File: config.mk
export PLATFORM = asap7
export DESIGN_NAME = mul_uart_sequencer
export DESIGN_NICKNAME = d
export VERILOG_FILES = /design/src/rtl/mul_uart_sequencer.sv
export SDC_FILE = /design/constraint.sdc
export NUM_CORES = 1
export LEC_CHECK = 0
export ABC_CLOCK_PERIOD_IN_PS = 393
export BUFFER_PORTS_ARGS = -buffer_cell BUFx2_ASAP7_75t_R
export CAP_MARGIN = 40
export CORE_AREA = 1 1 9.5 9.7
export CORNER = WC
export CTS_CLUSTER_SIZE = 25
export DETAILED_ROUTE_END_ITERATION = 10
export DIE_AREA = 0 0 10.5 10.7
export HOLD_SLACK_MARGIN = 2.0
export PLACE_DENSITY = 0.78
export SYNTH_ARGS = -nofsm -noshare
export SYNTH_HDL_FRONTEND = slang
export SYNTH_SLANG_ARGS = --single-unit
File: constraint.sdc
# times in ps, capacitances in fF
create_clock -name clk -period 393 [get_ports clk]
set_clock_uncertainty 15 [all_clocks]
set_input_delay 39.3 -clock clk [delete_from_list [all_inputs] [get_ports clk]]
set_output_delay 39.3 -clock clk [all_outputs]
set_load 1 [all_outputs]
File: src/rtl/mul_uart_sequencer.sv
// Command sequencer: two UART bytes -> 8x8 multiply -> two UART bytes (product high, then low).
// Optional inter-byte timeout in GET_B is enabled by defining MUL_SEQ_TIMEOUT_EN.
module mul_uart_sequencer #(
  parameter int TIMEOUT_CYCLES = 100000,
  parameter int CNT_W          = 17
) (
  input  logic        clk,
  input  logic        reset,
  input  logic        rx_valid,
  input  logic [7:0]  rx_data,
  output logic        tx_valid,
  input  logic        tx_ready,
  output logic [7:0]  tx_data,
  output logic        mul_start,
  output logic [15:0] mul_ip_BA,
  input  logic [15:0] mul_op_prod,
  input  logic        mul_ready,
  output logic        busy,
  output logic        err_overrun
);

  typedef enum logic [2:0] {
    S_GET_A   = 3'd0,
    S_GET_B   = 3'd1,
    S_START   = 3'd2,
    S_WAIT    = 3'd3,
    S_SEND_HI = 3'd4,
    S_SEND_LO = 3'd5
  } state_t;

  state_t      r_state;
  state_t      w_next;
  logic [7:0]  r_a;
  logic [15:0] r_ba;
  logic [15:0] r_prod;
  logic        r_tx_valid;
  logic [7:0]  r_tx_data;
  logic        r_mul_start;
  logic        r_busy;
  logic        r_err;

  logic        w_load_a;
  logic        w_load_b;
  logic        w_capture;
  logic        w_drop;
  logic        w_timeout;
  logic [7:0]  w_tx_data;

`ifdef MUL_SEQ_TIMEOUT_EN
  logic [CNT_W-1:0] r_cnt;

  assign w_timeout = (r_state == S_GET_B) && !rx_valid &&
                     (r_cnt == CNT_W'(TIMEOUT_CYCLES - 1));

  // Inter-byte idle counter: cleared entering GET_B, counts idle GET_B cycles.
  always_ff @(posedge clk or negedge reset) begin
    if (!reset) begin
      r_cnt <= {CNT_W{1'b0}};
    end else if (w_load_a || w_timeout) begin
      r_cnt <= {CNT_W{1'b0}};
    end else if ((r_state == S_GET_B) && !rx_valid) begin
      r_cnt <= r_cnt + CNT_W'(1);
    end else begin
      r_cnt <= r_cnt;
    end
  end
`else
  assign w_timeout = 1'b0;
`endif

  // Next-state decode and datapath load enables.
  always_comb begin
    w_next    = r_state;
    w_load_a  = 1'b0;
    w_load_b  = 1'b0;
    w_capture = 1'b0;
    w_drop    = 1'b0;
    case (r_state)
      S_GET_A: begin
        if (rx_valid) begin
          w_load_a = 1'b1;
          w_next   = S_GET_B;
        end else begin
          w_next = S_GET_A;
        end
      end
      S_GET_B: begin
        if (rx_valid) begin
          w_load_b = 1'b1;
          w_next   = S_START;
        end else if (w_timeout) begin
          w_next = S_GET_A;
        end else begin
          w_next = S_GET_B;
        end
      end
      S_START: begin
        w_drop = rx_valid;
        w_next = S_WAIT;
      end
      S_WAIT: begin
        w_drop = rx_valid;
        if (mul_ready) begin
          w_capture = 1'b1;
          w_next    = S_SEND_HI;
        end else begin
          w_next = S_WAIT;
        end
      end
      S_SEND_HI: begin
        w_drop = rx_valid;
        if (tx_ready) begin
          w_next = S_SEND_LO;
        end else begin
          w_next = S_SEND_HI;
        end
      end
      S_SEND_LO: begin
        w_drop = rx_valid;
        if (tx_ready) begin
          w_next = S_GET_A;
        end else begin
          w_next = S_SEND_LO;
        end
      end
      default: begin
        w_next = S_GET_A;
      end
    endcase
  end

  // The high byte must come straight from the multiplier on the capture cycle.
  always_comb begin
    w_tx_data = 8'h00;
    case (w_next)
      S_SEND_HI: begin
        if (w_capture) begin
          w_tx_data = mul_op_prod[15:8];
        end else begin
          w_tx_data = r_prod[15:8];
        end
      end
      S_SEND_LO: begin
        w_tx_data = r_prod[7:0];
      end
      default: begin
        w_tx_data = 8'h00;
      end
    endcase
  end

  // State register.
  always_ff @(posedge clk or negedge reset) begin
    if (!reset) begin
      r_state <= S_GET_A;
    end else begin
      r_state <= w_next;
    end
  end

  // Operand and product registers; operands persist after the transaction.
  always_ff @(posedge clk or negedge reset) begin
    if (!reset) begin
      r_a    <= 8'h00;
      r_ba   <= 16'h0000;
      r_prod <= 16'h0000;
    end else begin
      if (w_load_a) begin
        r_a <= rx_data;
      end
      if (w_load_b) begin
        r_ba <= {rx_data, r_a};
      end
      if (w_capture) begin
        r_prod <= mul_op_prod;
      end
    end
  end

  // Registered outputs decoded from the next state; overrun flag is sticky.
  always_ff @(posedge clk or negedge reset) begin
    if (!reset) begin
      r_tx_valid  <= 1'b0;
      r_tx_data   <= 8'h00;
      r_mul_start <= 1'b0;
      r_busy      <= 1'b0;
      r_err       <= 1'b0;
    end else begin
      r_tx_valid  <= (w_next == S_SEND_HI) || (w_next == S_SEND_LO);
      r_tx_data   <= w_tx_data;
      r_mul_start <= (w_next == S_START);
      r_busy      <= (w_next != S_GET_A);
      r_err       <= r_err | w_drop;
    end
  end

  assign tx_valid    = r_tx_valid;
  assign tx_data     = r_tx_data;
  assign mul_start   = r_mul_start;
  assign mul_ip_BA   = r_ba;
  assign busy        = r_busy;
  assign err_overrun = r_err;

endmodule
==> results.md, run 1 <==
* CP delay by family, top: flip-flops
* Worst slew pin tran at 168.3 ps
* Combinational power share at 0.456
* Via density at 5.573
* WP buf/inv at 2
* WP data arrival at 436 ps
* Die H at 10.70 um
* DRC viols at 0
* Flop pwr share at 0.448
* R2r setup slk at 4 ps
* Die X at 10.50 um
* Worst EP required at 440 ps
* Filler cells at 400
* Yosys reg bits at 54
* R2R cell count at 5
* Total GRT Usage at 0.07352
* Row count at 31
* Antenna Diode Count at 0
* Critical path origin: r_state[2]
* Placed cell area at 43.08 um2
* Setup violations, final at 0
* Nets at 420
* Port Buffers at 56
* Dpl hpwl at 451 um
* Sw power at 192.4 uW
* Skew-Pair Late Insertion Delay at 86 ps
* M3 WL at 337 um
* Hold path startpoint: rx_data[4]
* Deepest clock path buffer count at 2
* Crit Path Category: flop to flop
* Clk pwr share at 0.095
* Final instance area at 47.71 um2
* Slew margin rel. at 0.4741
* Critical path cell sequence: INVx8 -> OR4x2 -> BUFx2 -> NAND2x1 -> OA21x2
* GP Congestion at 0.5302
* Total wire length at 664 um
* Seq/Total Area, Yosys at 0.5821
* DR WL/cell at 1.463 um
* Critical path peak fanout at 7
* Fmax at 2571 MHz
* Antenna Nets Post-Route at 0
* H-Tree Depth at 2
* Reg2reg start: r_state[2]
* Initial Utilization at 0.4988
* Maximum vdd drop at 3211 uV
* Yosys warnings at 1
* Reg clk slew, reported paths at 71 ps
* Hold crit path type: primary input to flop
* Min Clock Period, post-route at 388.9 ps
* Final std cells w/o fill at 454
* Die area at 112.4 um2
* Slowest Stage Delay on Critical Path at 133 ps
* Wire length on M4 at 72 um
* Critical Path Start Type: flop
* Clock root cell: BUFx2
* Multi-input logic area at 11.14 um2
* Global-route wire length before repair at 1071 um
* 1st-iter DRT viols at 66
* Inst Count DP at 394
* # IOs at 57
* DRT M2 WL at 237 um
* Total core area at 70.51 um2
* Final Core Density at 0.6766
* Vias in the first global route at 2403
* Lkg Pwr at 0.4360 uW
* Pre-antenna DRT Iters at 2
* Pin count of the biggest net entering global routing at 30
* Layout area overhead at 35.66%
* Netlist cell types at 25
* CTS tree: built
* Area of the mapped netlist at 35.17 um2
* RR Endpoint: r_prod[1]
* Share of post-route cells with drive strength above 1 at 0.3954
* Final hold slack at 8.850 ps
* Crit. End Element: flop
* CTS sink count at 54
* Total power at 559.1 uW
* Internal power at 366.3 uW
* Max Cap Viol at 0
* Synthesized area per cell at 0.1570 um2
* Total number of vias at 2530
* Cells after Synth at 224
* Slew Viols, Final at 0
* Remaining Overflow, GRT at 0
* Endpoint of the worst hold path: mul_ip_BA[12]
* Hold path depth at 4
* Sw frac at 0.3441
* Final hold vios at 0
* Pwr Density at 11720 nW/um2
* Area occupied by registers at 20.47 um2
* Tcrit/Tclk final at 0.9895
* Run status: complete, no violations
* Cts bufs inserted at 5
* Critical path's slowest cell: DFFASRHQNx1
==> worst register-to-register path, stage by stage, from the launching register on <==
cell,delay [ps]
DFFASRHQNx1,133
INVx8,19
OR4x2,85
BUFx2,56
NAND2x1,22
OA21x2,35
==> cell usage after synthesis <==
cell type	instances	share of area
AND2x2	1	0.0025
AND2x4	1	0.0041
AND3x1	1	0.0025
AND4x1	2	0.0058
AND5x1	8	0.027
AO21x1	26	0.065
BUFx12f	2	0.015
BUFx2	3	0.0062
BUFx3	7	0.017
BUFx6f	1	0.0041
DFFASRHQNx1	54	0.58
INVx1	46	0.057
INVx8	1	0.0041
NAND2x1	18	0.045
NAND3x1	1	0.0046
NOR2x1	16	0.040
OA21x2	18	0.052
OA22x2	1	0.0041
OAI21x1	1	0.0033
OAI22x1	8	0.033
OR3x1	2	0.0050
OR4x1	2	0.0058
TIEHIx1	1	0.0012
XNOR2x2	2	0.0091
XOR2x2	1	0.0046
==> timing repair <==
action | 4_1_cts | 5_1_grt
setup buffers | 1 | 2
hold endpoints to repair | 53 | 8
setup endpoints to repair | 11 | 8
pin swaps | 0 | 1
gates resized for setup | 1 | 6
cloned | 0 | 2
hold buffers | 40 | 7
==> cell usage in the layout (no fill, tap or decap), drive strengths merged <==
cell and n:
OR3 2, OA22 1, TIEHI 54, BUF 127, OAI22 8, NAND2 18
NAND3 1, AND5 8, XOR2 1, AO21 26, AND2 2, DFFASRHQN 54
AND4 2, OR4 2, XNOR2 2, INV 48, OAI21 1, NOR2 16
AND3 1, OA21 18
==> registers in the layout (all words and copies together), names as in the netlist <==
| name | cells |
|---|---|
| mul_ip_BA | 16 |
| r_prod | 16 |
| r_a | 8 |
| tx_data | 8 |
| r_state | 3 |
| busy | 1 |
| err_overrun | 1 |
| mul_start | 1 |
==> logic make-up after synthesis <==
kind of cell | synth area share
buffers and inverters | 0.1041
xor gates and xnor gates | 0.01368
DFF | 0.5821
other | 0.001244
and+or+nand+nor | 0.1414
AOI/OAI and AO/OA | 0.1575
==> power groups by stage <==
| stage | Clock [uW] | Sequential (uW) | Combinational (uW) |
|---|---|---|---|
| floorplan | 0 | 249 | 190 |
| global route | 57.8 | 254 | 269 |
| detailed placement | 0 | 254 | 241 |
| CTS | 53.9 | 251 | 248 |
| global placement | 0 | 254 | 238 |
| finish | 53.3 | 251 | 255 |
==> per-layer routing <==
metal,up-vias,share of wire,GRT usage
M7,-,0,0
M6,0,0,0
M4,25,0.11,0.03462
M5,0,0.026,0.01836
M1,988,-,-
M2,1383,0.36,0.1543
M3,134,0.51,0.1521
==> worst max-delay path by stage <==
stage / to / slack [ps] / depth (start not counted)
floorplan: tx_data[3] / 19 / 7
finish: r_prod[1] / 4 / 5
detailed placement: tx_data[2] / -2 / 5
global route: tx_data[3] / -1 / 5
CTS: tx_data[0] / 2 / 5
global placement: tx_data[3] / 4 / 5
==> layout make-up <==
type / count / area share
Timing Repair Buffer: 120 / 0.1925
Clock inverter: 1 / 0.001528
Inverter: 47 / 0.04523
Sequential cell: 54 / 0.4291
Multi-Input combinational cell: 109 / 0.2335
Clock buffer: 7 / 0.01070
Tie cell: 54 / 0.04951
Tap cell: 62 / 0.03790
==> stage by stage <==
step,setup slack (ps),setup TNS (ps)
after CTS,1.602,0
after global routing,-1.237,-2.226
after floorplan,18.60,0
after global placement,3.650,0
after detailed placement,-1.808,-3.473
final,4.118,0
Note: power is estimated with default switching activity, not from simulation.
==> run 2: changes to the inputs <==
REMOVE_ABC_BUFFERS = 1   (was unset)
==> results.md, run 2 (synthesis gave the netlist of run 1 again) <==
* Run status: complete, no violations (unchanged)
* Worst slew pin tran at 241.4 ps (was 168.3 ps)
* Skew-Pair Late Insertion Delay at 88 ps (was 86 ps)
* Total wire length at 651 um (was 664 um)
* Setup violations, final at 0 (unchanged)
* Crit path capture: tx_data[1] (was r_prod[1])
* Port Buffers at 56 (unchanged)
* Reg2reg start: r_state[1] (was r_state[2])
* R2r setup slk at 6 ps (was 4 ps)
* Cts bufs inserted at 5 (unchanged)
* Share of post-route cells with drive strength above 1 at 0.4020 (was 0.3954)
* Slew margin rel. at 0.2457 (was 0.4741)
* Tcrit/Tclk final at 0.9836 (was 0.9895)
* Antenna Nets Post-Route at 0 (unchanged)
* Hold crit path type: primary input to flop (unchanged)
* Crit path depth at 4 (was 5)
* Final hold vios at 0 (unchanged)
* Critical path origin: r_state[1] (was r_state[2])
* Vias in the first global route at 2381 (was 2403)
* Critical path peak fanout at 10 (was 7)
* Global-route wire length before repair at 1065 um (was 1071 um)
* Lkg Pwr at 0.4503 uW (was 0.4360 uW)
* Worst EP required at 430 ps (was 440 ps)
* Pre-antenna DRT Iters at 3 (was 2)
* H-Tree Depth at 2 (unchanged)
* CTS sink count at 54 (unchanged)
* DR WL/cell at 1.431 um (was 1.463 um)
* Die area at 112.4 um2 (unchanged)
* Total GRT Usage at 0.07284 (was 0.07352)
* Critical path's slowest cell: DFFASRHQNx1 (unchanged)
* Pwr Density at 11750 nW/um2 (was 11720 nW/um2)
* Max Cap Viol at 0 (unchanged)
* Nets at 422 (was 420)
* R2R cell count at 4 (was 5)
* Initial Utilization at 0.4988 (unchanged)
* Antenna Diode Count at 0 (unchanged)
* Die X at 10.50 um (unchanged)
* Via density at 5.527 (was 5.573)
* Total core area at 70.51 um2 (unchanged)
* Reg clk slew, reported paths at 75 ps (was 71 ps)
* Crit. End Element: flop (unchanged)
* # IOs at 57 (unchanged)
* Slew Viols, Final at 0 (unchanged)
* Clock root cell: BUFx2 (unchanged)
* Final WS setup at 6.429 ps (was 4.118 ps)
* Layout area overhead at 37.02% (was 35.66%)
* DRC viols at 0 (unchanged)
* Most common cell after layout, fill and taps aside: BUFx2 (unchanged)
* Dpl ws at -1.737 ps (was -1.808 ps)
* Commonest cells after routing, fill and taps aside: BUFx2, DFFASRHQNx1, TIEHIx1 (unchanged)
* Total number of vias at 2515 (was 2530)
* GP Congestion at 0.5066 (was 0.5302)
* Final std cells w/o fill at 455 (was 454)
* CTS tree: built (unchanged)
* 1st-iter DRT viols at 47 (was 66)
* RSZ-0062 raised after global routing: yes
* WP buf/inv at 1 (was 2)
* WP data arrival at 424 ps (was 436 ps)
* Inst Count DP at 395 (was 394)
* Remaining Overflow, GRT at 0 (unchanged)
* Pin count of the biggest net entering global routing at 55 (was 30)
* Filler cells at 357 (was 400)
* Min Clock Period, post-route at 386.6 ps (was 388.9 ps)
* Dpl hpwl at 453.1 um (was 451 um)
* Deepest clock path buffer count at 2 (unchanged)
* Critical path cell sequence: OR4x1 -> BUFx4f -> AO21x1 -> OAI22x1 (was INVx8 -> OR4x2 -> BUFx2 -> NAND2x1 -> OA21x2)
* RR Endpoint: tx_data[1] (was r_prod[1])
* Die H at 10.70 um (unchanged)
* Critical Path Start Type: flop (unchanged)
* Maximum vdd drop at 3358 uV (was 3211 uV)
* Crit Path Category: flop to flop (unchanged)
* Row count at 31 (unchanged)
* Slowest Stage Delay on Critical Path at 131 ps (was 133 ps)
* CP delay by family, top: flip-flops (unchanged)
* Fmax at 2587 MHz (was 2571 MHz)
## run 2: per-layer routing
metal | GRT usage | share of wire | routed length (um) | up-vias
M7 | 0 | 0 | 0 | -
M4 | 0.03065 | 0.11 | 70 | 26
M6 | 0 | 0 | 0 | 0
M5 | 0.01759 | 0.031 | 20 | 0
M2 | 0.1570 | 0.35 | 227 | 1345
M1 | - | - | - | 992
M3 | 0.1504 | 0.51 | 332 | 152
## run 2: how the worst min path moves through the flow
stage,end,startpoint,slack [ps],cells past startpoint
after floorplan,busy,reset,-4,0
after global placement,mul_ip_BA[13],rx_data[5],63,2
after detailed placement,mul_ip_BA[8],rx_data[0],63,2
after CTS,r_a[7],rx_data[7],4,4
after global routing,r_prod[6],mul_op_prod[6],2,4
final,r_a[6],rx_data[6],8,4
## run 2: per-stage QoR
step           setup TNS [ps]  power [uW]  cell area, um2    util  hold slack, ps
6_report                    0       566.0           48.19  0.6834           7.826
5_1_grt                -18.46       588.4           48.19  0.6834           2.105
4_1_cts                     0       551.4           46.39  0.6580           3.522
3_5_place_dp           -3.549       494.9           43.01  0.6100           62.86
3_3_place_gp                0       490.0           43.01  0.6100           62.83
2_1_floorplan           -4778       423.7           35.98       -          -3.948
## run 2: worst register-to-register path: cells and delay by family, from the launching register on
family | cells | stage delay, ps
DFF | 1 | 131
and+or+nand+nor | 1 | 89
AOI/OAI and AO/OA | 2 | 65
buffers and inverters | 1 | 51
## run 2: area by class of cell
cell class	count	area [um2]	area share
inverters	47	2.158	0.04478
flip-flops and latches	54	20.47	0.4248
tie cells	54	2.362	0.04902
well taps	62	1.808	0.03752
clock inverters	2	0.1750	0.003631
repair buffers	122	9.623	0.1997
multi-input cells	109	11.23	0.2330
clock buffers	5	0.3645	0.007564
## run 2: repair_timing
action | CTS | global route
hold buffers | 37 | 7
endpoints found under the hold margin | 82 | 9
setup buffers | 1 | 8
gates resized for setup | 0 | 17
endpoints found under the setup margin | 17 | 7
pin swaps | 0 | 1
## run 2: power breakdown
part           switching [uW]  internal [uW]  total, uW
Combinational             120            143        263
Clock                    39.2           12.6       51.9
Sequential               35.6            215        251
Total                     194            371        566
